<file path="src/rtl/bp_pkg.sv">
// Shared definitions for the branch history table: default counter width, counter
// encodings and PC-to-index extraction.
package bp_pkg;

  localparam int unsigned CNT_W_DEFAULT = 2;

  typedef enum logic [1:0] {
    STRONG_NT = 2'd0,
    WEAK_NT   = 2'd1,
    WEAK_T    = 2'd2,
    STRONG_T  = 2'd3
  } cnt_state_e;

  // Instructions are word aligned, so PC[1:0] carry no index information.
  function automatic logic [31:0] pc_to_idx(input logic [31:0] pc, input int unsigned idx_w);
    return (pc >> 2) & ((32'd1 << idx_w) - 32'd1);
  endfunction

endpackage

</file>
<file path="src/rtl/sat_counter.sv">
// Up/down counter that saturates at zero and at all-ones instead of wrapping.
module sat_counter #(
  parameter int unsigned      Width = 2,
  parameter logic [Width-1:0] Init  = '0
) (
  input  logic             clk_i,
  input  logic             rst_i,
  input  logic             en_i,
  input  logic             up_i,
  output logic [Width-1:0] cnt_o
);

  logic [Width-1:0] cnt_q, cnt_d;

  always_comb begin
    cnt_d = cnt_q;
    if (en_i) begin
      if (up_i) begin
        if (cnt_q != {Width{1'b1}}) cnt_d = cnt_q + Width'(1);
      end else if (cnt_q != '0) begin
        cnt_d = cnt_q - Width'(1);
      end
    end
  end

  always_ff @(posedge clk_i or posedge rst_i) begin
    if (rst_i) cnt_q <= Init;
    else       cnt_q <= cnt_d;
  end

  assign cnt_o = cnt_q;

endmodule

</file>
<file path="src/rtl/branch_predictor_bht.sv">
// Branch history table: PC-indexed saturating counters predicted at ID, trained at EX,
// with saturating resolve/mispredict statistics.
module branch_predictor_bht
  import bp_pkg::*;
#(
  parameter int unsigned      IDX_W    = 4,
  parameter int unsigned      CNT_W    = CNT_W_DEFAULT,
  parameter logic [CNT_W-1:0] INIT_CNT = CNT_W'(WEAK_NT),
  parameter int unsigned      STAT_W   = 32
) (
  input  logic              clk_i,
  input  logic              rst_i,
  input  logic              lookup_valid_i,
  input  logic [31:0]       lookup_pc_i,
  output logic              predict_taken_o,
  input  logic              resolve_valid_i,
  input  logic [31:0]       resolve_pc_i,
  input  logic              resolve_taken_i,
  input  logic              resolve_pred_i,
  output logic              mispredict_o,
  output logic [STAT_W-1:0] branch_cnt_o,
  output logic [STAT_W-1:0] mispred_cnt_o
);

  localparam int unsigned Entries = 2 ** IDX_W;

  logic [IDX_W-1:0] lidx, ridx;
  logic [CNT_W-1:0] cnt [Entries];

  assign lidx = IDX_W'(pc_to_idx(lookup_pc_i, IDX_W));
  assign ridx = IDX_W'(pc_to_idx(resolve_pc_i, IDX_W));

  // Gating with resolve_valid_i first keeps X on resolve_* from reaching any enable.
  for (genvar i = 0; i < Entries; i++) begin : g_entry
    sat_counter #(
      .Width (CNT_W),
      .Init  (INIT_CNT)
    ) u_cnt (
      .clk_i (clk_i),
      .rst_i (rst_i),
      .en_i  (resolve_valid_i && (ridx == IDX_W'(i))),
      .up_i  (resolve_taken_i),
      .cnt_o (cnt[i])
    );
  end

  // Reads the registered value, so a same-cycle update is seen only from the next cycle.
  assign predict_taken_o = lookup_valid_i & cnt[lidx][CNT_W-1];
  assign mispredict_o    = resolve_valid_i & (resolve_taken_i ^ resolve_pred_i);

  sat_counter #(
    .Width (STAT_W),
    .Init  ('0)
  ) u_branch_cnt (
    .clk_i (clk_i),
    .rst_i (rst_i),
    .en_i  (resolve_valid_i),
    .up_i  (1'b1),
    .cnt_o (branch_cnt_o)
  );

  sat_counter #(
    .Width (STAT_W),
    .Init  ('0)
  ) u_mispred_cnt (
    .clk_i (clk_i),
    .rst_i (rst_i),
    .en_i  (mispredict_o),
    .up_i  (1'b1),
    .cnt_o (mispred_cnt_o)
  );

endmodule

</file>
<file path="config.mk">
export PLATFORM = ihp-sg13g2
export DESIGN_NAME = branch_predictor_bht
export DESIGN_NICKNAME = d
export VERILOG_FILES = /design/src/rtl/bp_pkg.sv /design/src/rtl/sat_counter.sv /design/src/rtl/branch_predictor_bht.sv
export SDC_FILE = /design/constraint.sdc
export NUM_CORES = 1
export LEC_CHECK = 0
export ABC_AREA = 0
export BUFFER_PORTS_ARGS = -buffer_cell sg13g2_buf_2
export CORE_MARGIN = 30
export CORE_UTILIZATION = 45
export DETAILED_ROUTE_END_ITERATION = 6
export PLACE_DENSITY = 0.75
export SLEW_MARGIN = 20
export SYNTH_ARGS = -nofsm -noshare
export SYNTH_HDL_FRONTEND = slang
export SYNTH_SLANG_ARGS = --single-unit
export TNS_END_PERCENT = 100
</file>
<file path="constraint.sdc">
create_clock -name clk_i -period 4.4 [get_ports clk_i]
set_input_delay 0.44 -clock clk_i [delete_from_list [all_inputs] [get_ports clk_i]]
set_output_delay 0.44 -clock clk_i [all_outputs]
set_load 0.03 [all_outputs]
</file>
# [Yosys cells after proc, flatten, opt, wreduce, memory -nomap -nowiden]
# Index checks and enable logic that the tools add are counted.
[op_classes] n_eq_ne=49 n_bitwise=4 muxes=51 n_reduce_logical=67 n_lt_le_gt_ge=1 addsub=34
[op_table] operator="$mux W2" count=50
[op_table] operator="$add A32 B1 Y32 const B" count=2
[op_table] operator="$ne A32 B32 Y1 const B" count=2
[op_table] operator="$reduce_bool A2 Y1" count=32
[op_table] operator="$reduce_and A3 Y1" count=16
[op_table] operator="$add A2 B1 Y2 const B" count=16
[op_table] operator="$eq A4 B4 Y1 const B" count=8
[op_table] operator="$ne A2 B1 Y1 const B" count=16
[op_table] operator="$ne A2 B2 Y1 const B" count=16
[op_table] operator="$sub A2 B1 Y2 const B" count=16
[op_table] operator="$eq A4 B3 Y1 const B" count=4
[op_table] operator="$logic_and A1 B1 Y1" count=16
[op_table] operator="$bmux W2 S4" count=1
[op_table] operator="$eq A4 B2 Y1 const B" count=2
[op_table] operator="$ge A5 B5 Y1 const B" count=1
[op_table] operator="$not A4 Y5" count=1
[op_table] operator="$eq A4 B1 Y1 const B" count=1
[op_table] operator="$logic_not A4 Y1" count=1
[op_table] operator="$reduce_and A2 Y1" count=2
[op_table] operator="$and A1 B1 Y1" count=2
[op_table] operator="$xor A1 B1 Y1" count=1
[word_totals] register_bits=96 wordCells=224

# [Longest topological paths before layout]
# Gate-level depths: netlist (run 1).
[logic_depth] word_depth=5 ltp_mapped=8

# [Cells and area by module]
# A second synthesis (run 1) with hierarchy kept.
[hier_totals] hier_cells=857 hier_area_um2=12711.2
[by_module_without_submodules] module="sat_counter at u_mispred_cnt" cells_per_inst=321 area_per_inst_um2=4668.2 seq_area_each_um2=1567.6 instances=1
[by_module_without_submodules] module="sat_counter at u_branch_cnt" cells_per_inst=320 area_per_inst_um2=4619.2 seq_area_each_um2=1567.6 instances=1
[by_module_without_submodules] module="sat_counter at g_entry[0].u_cnt ..." cells_per_inst=11 area_per_inst_um2=181.4 seq_area_each_um2=98.0 instances=16
[by_module_without_submodules] module="branch_predictor_bht" cells_per_inst=40 area_per_inst_um2=520.7 seq_area_each_um2=0.0 instances=1

# [Worst setup path before layout (run 1)]
# Ideal clock, no wire load.
[synth_path] kind="input to output" startpoint="input lookup_pc_i[2]" endpoint="output predict_taken_o" path_slack_ns=2.817 required_ns=3.960 arrival_time_ns=1.143 cell_stages=4 path_cell_list="buf_1 mux4_1 mux4_1 and2_1"
[synth_between] elab_chain_len=5
[synth_rtl] element="from (decl)" line="branch_predictor_bht.sv:14" source="input logic [31:0] lookup_pc_i,"
[synth_rtl] element="$not A4 Y5 (not written as such)" line="branch_predictor_bht.sv:48" source="assign predict_taken_o = lookup_valid_i & cnt[lidx][CNT_W-1];"
[synth_rtl] element="$bmux W2 S4" line="branch_predictor_bht.sv:48"
[synth_rtl] element="$mux W2 (not written as such) (2 in series)" line="branch_predictor_bht.sv:48"
[synth_rtl] element="$and A1 B1 Y1" line="branch_predictor_bht.sv:48"
[synth_rtl] element="to (decl)" line="branch_predictor_bht.sv:15" source="output logic predict_taken_o,"
# Every way passes these cells. The select of a mux whose other input is x is not followed.

# [Worst setup path after layout (run 1)]
[layout_path] startpoint="register u_mispred_cnt.cnt_q[13], in the netlist u_mispred_cnt.cnt_o[13]" endpoint="register u_mispred_cnt.cnt_q[24], in the netlist u_mispred_cnt.cnt_o[24]"
[layout_between] elab_chain_len=2
[layout_rtl] element="from (decl)" line="sat_counter.sv:13" source="logic [Width-1:0] cnt_q, cnt_d;"
[layout_rtl] element="from (signal assigned)" line="sat_counter.sv:27" source="if (rst_i) cnt_q <= Init;"
[layout_rtl] element="from (signal assigned)" line="sat_counter.sv:28" source="else cnt_q <= cnt_d;"
[layout_rtl] element="branches (longest 2 deep; another with $add A32 B1 Y32)"
# Parallel ways; which one is timed is not known.
# A chain may end at the register's enable or synchronous reset.

==> run summary, run 1 <==
Status - finished, violations left
Failing checks - fanout limit
Seq cells post-synth - 96
Worst skew pair latency - 0.30 ns
Logic pwr share - 0.095
CTS HTree Levels - 4
Metal4 wire len - 184 microns
First-pass GRT wire length - 26.35 mm
Hold Path Class - register to register
Setup crit end kind - register
Die ar. - 40460 sq um
Post-Route WL - 17.20 mm
Yosys warning count - 1
Slew HR - 0.8196
Syn avg cell area - 17.65 sq um
Worst-margin pin slew - 0.4524 ns
Residual DRC - 0
CTS tree - done
Via Count - 3832
Hpwl dp - 13.55 mm
Tap cells - 0
Global route overflow - 0
Switching pwr - 0.4530 mW
Count leader, synth - dfrbpq_1
Int Pwr - 1.922 mW
Final core occ - 0.5287
Top Ports - 136
HP Start - u_mispred_cnt.cnt_o[19]
Crit path largest cell delay - 0.41 ns
Final Setup Violations - 0
Sequential element share of the synthesized area - 0.5246
Top Metal Used - Metal4
Clock root cell - buf_8
Area of the multi-input gates - 3905 sq um
Clock transition at path regs - 0.03 ns
Slew Viols, Final - 0
Power share of the sequential group - 0.570
Post-CTS Resized - 0
Post-route ant nets - 0
Largest net degree at the start of global routing - 17
Initial antenna violation count - 0
RePlAce Congestion - 0.5424
TritonCTS buffer count - 17
Switch share - 0.1907
Post-synth top cells - dfrbpq_1 (96), a21oi_1 (49), o21ai_1 (41)
Nets - 676
Max-fanout violation count - 1
Critical Path RT - 4.58 ns
Metal2 WL - 9.668 mm
Post-synthesis cell count - 508
Overall die width - 201.1 microns
Max-Cap Viols - 0
CP most frequent cell - nand4_1
Sum of negative setup slack - 0 ns
Worst r2r src - u_mispred_cnt.cnt_o[13]
Starting DRC count in detailed routing - 179
Synth Cell Area - 8965 sq um
Yosys top cell area share - 0.5246
Die height - 201.1 microns
Clk_skew - 0.01534 ns
Worst EP arrival - 1.89 ns
Worst IR Drop VDD - 2.941 mV
GRT Util Overall - 0.05736
CTS max path bufs - 2
Routed wire per std cell - 28.48 microns
Core area - 19670 sq um
Clock sinks - 96
Via density - 6.344
Leak - 649.5 nW
Setup Buffers After CTS - 0
Number of buffers and inverters on the critical path - 0
Minimum clock period - 1.715 ns
Distinct cells, synth - 30
Initial core utilization - 0.4558
Count of TritonRoute iterations in the first routing pass - 4
FMAX - 582.9 MHz
Top Family by Delay on Critical Path - simple AND/OR/NAND/NOR gates
Hold buffer count at cts - 0
Final hold viol count - 0
Unrepaired setup endpoints after global routing - no
Synth Net Count - 578
Final period utilization - 0.3899
Prevailing post-synth register cell - dfrbpq_1
Startpoint Class - register
Metal3 wire len - 7.348 mm
Row cnt - 37
Area Overhead vs Synth - 16.01%
Power Density - 228.4 nW/um^2
Clock network power share - 0.335
Crit Path Max Fanout - 7
Fillers - 1057
Cell taking the most area after synthesis - dfrbpq_1
Vias in the first global route - 3909
Slowest CP cell - nand4_1
Fraction of layout cells with a size suffix above 1 - 0.1738
PortBufs - 79
# diodes - 0
Area contributors post-synth - dfrbpq_1 (52%), xnor2_1 (5.7%), a21oi_1 (5.0%)
Crit-path cells - nand4_1 -> nor2_1 -> nand4_1 -> nor4_1 -> xor2_1
Setup crit start - u_mispred_cnt.cnt_o[13]
Worst setup path class - register to register
Seq. cell area - 4703 sq um
## stage by stage
stage / power (mW) / instances / setup WS, ns / cell area, sq um / hold slack [ns]
after detailed placement: 1.592 / 587 / 2.497 / 9651 / 0.2790
final: 2.376 / 604 / 2.685 / 10400 / 0.2858
after CTS: 2.394 / 604 / 2.704 / 10400 / 0.2885
after global placement: 1.579 / 587 / 2.565 / 9651 / 0.2729
after floorplan: 1.503 / 508 / 2.097 / 8965 / 0.2669
after global routing: 2.450 / 604 / 2.531 / 10400 / 0.2954
## sequential cells by signal, summed over array words and instances (netlist names)
| signal | flops |
|---|---|
| g_entry.u_cnt.cnt_o | 32 |
| u_branch_cnt.cnt_o | 32 |
| u_mispred_cnt.cnt_o | 32 |
## power by group through the flow
stage,sequential (mW),combinational [mW],clock (mW)
after floorplan,1.40,0.101,0
after global placement,1.36,0.222,0
after detailed placement,1.36,0.228,0
after CTS,1.35,0.229,0.811
after global routing,1.36,0.245,0.842
final,1.35,0.226,0.796
## path summary, 6_finish.rpt
path | end | slack (ns) | cells past startpoint
min in group asynchronous | u_mispred_cnt.cnt_o[27] | 0.49 | 2
min | u_mispred_cnt.cnt_o[19] | 0.29 | 1
min reg2reg | u_mispred_cnt.cnt_o[19] | 0.29 | 1
max | u_mispred_cnt.cnt_o[24] | 2.68 | 5
max in group asynchronous | u_branch_cnt.cnt_o[24] | 2.97 | 6
max reg2reg | u_mispred_cnt.cnt_o[24] | 2.68 | 5
## final cells by class
class                      count  area share
timing repair buffer         106     0.08775
clock buffer                  17     0.07205
multi-input combinational    361      0.3754
inverter                      24     0.01256
sequential                    96      0.4522
## layout by cell type, fill, tap and decap left out
cell / count
nor4_2: 7
and2_1: 15
o21ai_1: 41
and4_1: 3
nand2b_1: 14
xnor2_1: 35
mux4_1: 5
nor3_1: 17
nor3_2: 1
or3_1: 3
or2_1: 9
buf_8: 1
nor2_1: 31
nor2b_1: 6
nor2_2: 1
nand3_1: 29
xor2_1: 12
a21oi_1: 49
nor4_1: 3
dfrbpq_1: 96
nand3b_1: 2
mux2_1: 13
nand2_1: 28
and3_1: 5
buf_1: 27
buf_2: 79
buf_16: 16
inv_1: 24
a21o_1: 2
nand4_1: 30
## metal layers
metal / up-vias / GRT usage
Metal4: 0 / 0.0003340
Metal1: 2046 / -
Metal3: 49 / 0.08602
Metal2: 1737 / 0.1503
Metal5: - / 0
## kinds of logic after synthesis
family,after synthesis,share of synthesized area
AND/OR/NAND/NOR,204,0.2180
flip-flops,96,0.5246
AO/OA/AOI/OAI,92,0.09391
buffers and inverters,51,0.03987
XOR/XNOR,47,0.07610
multiplexers,18,0.04756
## worst register-to-register path, stage delays in order (launching register included)
cell      delay (ns)
dfrbpq_1        0.23
nand4_1         0.41
nor2_1          0.26
nand4_1         0.32
nor4_1          0.23
xor2_1          0.14
Note: power is estimated with default switching activity, not from simulation.
==> inputs of run 2 (changes only) <==
PLACE_DENSITY = 0.78   (was 0.75)
clock period = 1.4 ns   (was 4.4 ns; I/O delays follow)
==> run summary, run 2 (same netlist as run 1, synthesis figures left out) <==
Crit Path Max Fanout - 6 (-1)
Core area - 19670 sq um (unchanged)
R2R Setup Slk - 0.04 ns (-2.65 ns)
Initial antenna violation count - 0 (unchanged)
Final period utilization - 0.9722 (+0.5823)
Number of buffers and inverters on the critical path - 4 (+4)
Worst setup path class - register to register
Via Count - 4049 (+5.7%)
Worst skew pair latency - 0.29 ns (about the same)
Clk_skew - 0.003885 ns (-0.01145 ns)
Minimum clock period - 1.361 ns (-0.3544 ns)
Final Setup Violations - 0 (unchanged)
Die ar. - 40460 sq um (unchanged)
Area Overhead vs Synth - 20.04%
Via density - 6.278 (-1.1%)
Seq. cell area - 4703 sq um (unchanged)
Area of the multi-input gates - 3945 sq um (+1.0%)
# diodes - 0 (unchanged)
Starting DRC count in detailed routing - 260 (+45%)
Clock sinks - 96 (unchanged)
Hold Slack - 0.1201 ns (-0.1657 ns)
Overall die width - 201.1 microns (unchanged)
Vias in the first global route - 4006 (+2.5%)
Slew HR - 0.8879 (+0.06829)
GRT Util Overall - 0.05819 (+0.0008313)
Global route overflow - 0 (unchanged)
Leak - 625.1 nW (-3.7%)
Hold Path Class - input pin to asynchronous set/reset pin
Worst r2r src - u_mispred_cnt.cnt_o[9]
CTS tree - done
PortBufs - 79 (unchanged)
Startpoint Class - register
Tap cells - 0 (unchanged)
Crit path largest cell delay - 0.23 ns (-0.18 ns)
FF-to-FF path depth - 9 (+4)
Top Ports - 136 (unchanged)
Nets - 717 (+6.1%)
Routed wire per std cell - 27.47 microns (-3.6%)
Final hold viol count - 0 (unchanged)
Fillers - 1053 (-0.38%)
Row cnt - 37 (unchanged)
Post-route ant nets - 0 (unchanged)
Top Family by Delay on Critical Path - simple AND/OR/NAND/NOR gates
Setup crit start - u_mispred_cnt.cnt_o[9]
Final core occ - 0.5471 (+0.01836)
Max-Cap Viols - 0 (unchanged)
Worst IR Drop VDD - 6.449 mV (+120%)
CP most frequent cell - buf_1
Crit-path cells - nand4_1 -> buf_1 -> buf_1 -> buf_1 -> buf_1 -> or2_1 -> nor4_2 -> nand4_1 -> nor2b_1
Setup crit end kind - register
Worst-margin pin slew - 0.2812 ns (-0.1712 ns)
Largest net degree at the start of global routing - 17 (unchanged)
Power Density - 696.1 nW/um^2 (+200%)
Unrepaired setup endpoints after global routing - yes
Hold buffer count at cts - 0 (unchanged)
Most frequent cells in the layout - dfrbpq_1 (96), buf_2 (87), buf_1 (59)
Critical path depth in cells - 9 (+4)
RePlAce Congestion - 0.5552 (+2.4%)
FMAX - 734.7 MHz (+26%)
Commonest non-fill, non-tap cell in the layout - dfrbpq_1
Critical Path RT - 1.58 ns (-3.00 ns)
Max-fanout violation count - 1 (unchanged)
First-pass GRT wire length - 26.93 mm (+2.2%)
Setup crit end - u_mispred_cnt.cnt_o[26]
TritonCTS buffer count - 17 (unchanged)
Post-Route WL - 17.72 mm (+3.0%)
Initial core utilization - 0.4558 (unchanged)
Worst reg2reg path endpoint - u_mispred_cnt.cnt_o[26]
Hpwl dp - 13.86 mm (+2.3%)
Slowest CP cell - dfrbpq_1
Worst EP arrival - 1.54 ns (-0.35 ns)
Die height - 201.1 microns (unchanged)
Clock transition at path regs - 0.03 ns (about the same)
Status - finished, violations left
CTS HTree Levels - 4 (unchanged)
Fraction of layout cells with a size suffix above 1 - 0.1860 (+0.01221)
Slew Viols, Final - 0 (unchanged)
Failing checks - fanout limit
CTS max path bufs - 2 (unchanged)
Count of TritonRoute iterations in the first routing pass - 4 (unchanged)
Residual DRC - 0 (unchanged)
Clock root cell - buf_8
[run 2: layout make-up]
type	count	area share
Multi-Input combinational cell	361	0.3665
Clock buffer	17	0.06963
Timing Repair Buffer	147	0.1145
Inverter	24	0.01231
Sequential cell	96	0.4370
[run 2: worst reg2reg max path, stage by stage, from the launching register on]
cell and delay [ns]:
dfrbpq_1 0.23, nand4_1 0.17, buf_1 0.12, buf_1 0.07
buf_1 0.07, buf_1 0.06, or2_1 0.10, nor4_2 0.18
nand4_1 0.15, nor2b_1 0.09
[run 2: worst min-delay path by stage]
stage                                     startpoint                    endpoint  slack (ns)  cells after the start
after floorplan           g_entry[12].u_cnt.cnt_o[0]  g_entry[12].u_cnt.cnt_o[1]        0.27                      1
after global placement     g_entry[2].u_cnt.cnt_o[0]   g_entry[2].u_cnt.cnt_o[1]        0.27                      1
after detailed placement  g_entry[12].u_cnt.cnt_o[0]  g_entry[12].u_cnt.cnt_o[1]        0.27                      1
after CTS                                      rst_i   g_entry[2].u_cnt.cnt_o[1]        0.11                      2
after global routing                           rst_i   g_entry[2].u_cnt.cnt_o[1]        0.11                      2
final                                          rst_i   g_entry[2].u_cnt.cnt_o[1]        0.12                      2
[run 2: per-layer routing]
layer,track usage,share of wire,routed length [microns],vias up
Metal3,0.08316,0.40,7071,78
Metal1,-,-,-,2135
Metal4,0,0.022,393,0
Metal2,0.1581,0.58,10250,1836
Metal5,0,0,0,-
[run 2: repair_timing]
action,CTS,global route
setup buffers,0,11
resized for setup,0,6
endpoints found under the setup margin,0,33
[run 2: stage by stage]
| step | worst slack [ns] | power, mW | setup TNS [ns] | cell area (sq um) | cells |
|---|---|---|---|---|---|
| 2_1_floorplan | 0.05075 | 4.715 | 0 | 8967 | 508 |
| 3_3_place_gp | 0.08765 | 4.992 | 0 | 9883 | 617 |
| 3_5_place_dp | 0.01868 | 5.048 | 0 | 9883 | 617 |
| 4_1_cts | 0.01253 | 7.548 | 0 | 10630 | 634 |
| 5_1_grt | -0.04097 | 7.719 | -0.07347 | 10760 | 645 |
| 6_report | 0.03894 | 7.491 | 0 | 10760 | 645 |
[run 2: report_power, final]
group          internal (mW)  switching, mW
Clock                   1.71          0.779
Combinational          0.311          0.460
Sequential              4.04          0.192
Total                   6.06           1.43
==> inputs of run 3 (changes only) <==
PLACE_DENSITY = 0.75   (was 0.78)
SLEW_MARGIN = 40   (was 20)
clock period = 1.42 ns   (was 1.4 ns; I/O delays follow)
==> run summary, run 3 (same netlist as run 1, synthesis figures left out) <==
Status - finished, violations left
Failing checks - fanout limit
Slew HR - 0.8824 (-0.005478)
Via density - 6.149 (-2.1%)
Slew Viols, Final - 0 (unchanged)
Most frequent cells in the layout - dfrbpq_1 (96), buf_2 (87), a21oi_1 (49)
# diodes - 0 (unchanged)
Core area - 19670 sq um (unchanged)
Overall die width - 201.1 microns (unchanged)
TritonCTS buffer count - 17 (unchanged)
Crit Path Max Fanout - 6 (unchanged)
Metal3 wire len - 7.306 mm (+3.3%)
Hpwl dp - 13.40 mm (-3.3%)
Critical Path RT - 1.59 ns (about the same)
Cell area after placement - 9836 sq um (-0.48%)
Final period utilization - 0.9211 (-0.05110)
Die ar. - 40460 sq um (unchanged)
FMAX - 764.6 MHz (+4.1%)
Final core occ - 0.5403 (-0.006826)
Top Family by Delay on Critical Path - simple AND/OR/NAND/NOR gates
Unrepaired setup endpoints after global routing - yes
Worst EP arrival - 1.48 ns (-0.06 ns)
Critical path depth in cells - 6 (-3)
Clock sinks - 96 (unchanged)
Fraction of layout cells with a size suffix above 1 - 0.1820 (-0.004084)
Top Ports - 136 (unchanged)
Crit-path cells - nand4_1 -> nor2_1 -> nand4_1 -> buf_1 -> nor4_1 -> xor2_1
Minimum clock period - 1.308 ns (-0.05312 ns)
Post-route worst setup slack - 0.1121 ns (+0.07312 ns)
Crit path largest cell delay - 0.24 ns (about the same)
Leak - 638.7 nW (+2.2%)
Final Setup Violations - 0 (unchanged)
Worst IR Drop VDD - 8.452 mV (+31%)
PortBufs - 79 (unchanged)
Initial core utilization - 0.4558 (unchanged)
Tap cells - 0 (unchanged)
Clock root cell - buf_8
CP most frequent cell - nand4_1
Hold Path Class - input pin to asynchronous set/reset pin
Startpoint Class - register
RePlAce Congestion - 0.5479 (-1.3%)
Area Overhead vs Synth - 18.54%
Initial antenna violation count - 0 (unchanged)
Hold buffer count at cts - 0 (unchanged)
Nets - 704 (-1.8%)
FF-to-FF path depth - 6 (-3)
Worst-margin pin slew - 0.2949 ns (+0.01374 ns)
Power Density - 692.3 nW/um^2 (-0.55%)
GRT Util Overall - 0.05685 (-0.001345)
Clk_skew - 0.003268 ns (-0.0006170 ns)
Metal4 wire len - 167 microns (-58%)
Slowest CP cell - dfrbpq_1
Post-route ant nets - 0 (unchanged)
Design Area, Final - 10630 sq um (-1.2%)
CTS tree - done
Starting DRC count in detailed routing - 181 (-30%)
Worst skew pair latency - 0.29 ns (about the same)
Global route overflow - 0 (unchanged)
Sum of negative setup slack - 0 ns (unchanged)
CTS HTree Levels - 4 (unchanged)
First-pass GRT wire length - 26.19 mm (-2.7%)
Count of TritonRoute iterations in the first routing pass - 4 (unchanged)
Clock transition at path regs - 0.03 ns (about the same)
Max-fanout violation count - 1 (unchanged)
Largest net degree at the start of global routing - 17 (unchanged)
Setup crit end kind - register
Vias in the first global route - 4071 (+1.6%)
Commonest non-fill, non-tap cell in the layout - dfrbpq_1
Hold Slack - 0.1210 ns (+0.0009000 ns)
Die height - 201.1 microns (unchanged)
Number of buffers and inverters on the critical path - 1 (-3)
Setup crit start - u_mispred_cnt.cnt_o[9]
CTS max path bufs - 2 (unchanged)
Max-Cap Viols - 0 (unchanged)
Routed wire per std cell - 26.70 microns (-2.8%)
Row cnt - 37 (unchanged)
Metal2 WL - 9.403 mm (-8.3%)
Dpl ws - 0.05904 ns (+0.04036 ns)
Final hold viol count - 0 (unchanged)
Worst setup path class - register to register
Worst r2r src - u_mispred_cnt.cnt_o[9]
Residual DRC - 0 (unchanged)
Via Count - 3886 (-4.0%)
Post-Route WL - 16.88 mm (-4.7%)
## run 3: cell type report
cell class	instances	area, sq um
multi-input cells	361	3905
inverters	24	132.5
fillers	1035	9043
flip-flops and latches	96	4703
repair buffers	134	1138
clock buffers	17	749.3
## run 3: worst paths after layout
path / to / slack (ns)
max: u_mispred_cnt.cnt_o[24] / 0.11
max in group asynchronous: u_branch_cnt.cnt_o[0] / 0.84
min in group clk_i: u_branch_cnt.cnt_o[0] / 0.18
min: g_entry[9].u_cnt.cnt_o[1] / 0.12
min reg2reg: g_entry[9].u_cnt.cnt_o[1] / 0.28
max reg2reg: u_mispred_cnt.cnt_o[24] / 0.11
## run 3: where the power goes
| group | switching [mW] | internal [mW] |
|---|---|---|
| combinational | 0.421 | 0.294 |
| clock | 0.764 | 1.68 |
| sequential | 0.210 | 3.98 |
## run 3: per-layer routing
metal   GRT usage  share of wire
Metal5          0              0
Metal4          0         0.0099
Metal3    0.09061           0.43
Metal2     0.1424           0.56
## run 3: through the flow
step | power, mW | std cells
after floorplan | 4.648 | 508
after global placement | 4.901 | 610
after detailed placement | 4.947 | 610
after CTS | 7.416 | 627
after global routing | 7.584 | 632
final | 7.357 | 632
## run 3: what timing repair did
action                     in CTS  in global routing
resized for setup               0                  1
setup endpoints to repair       0                 24
setup buffers                   0                  5
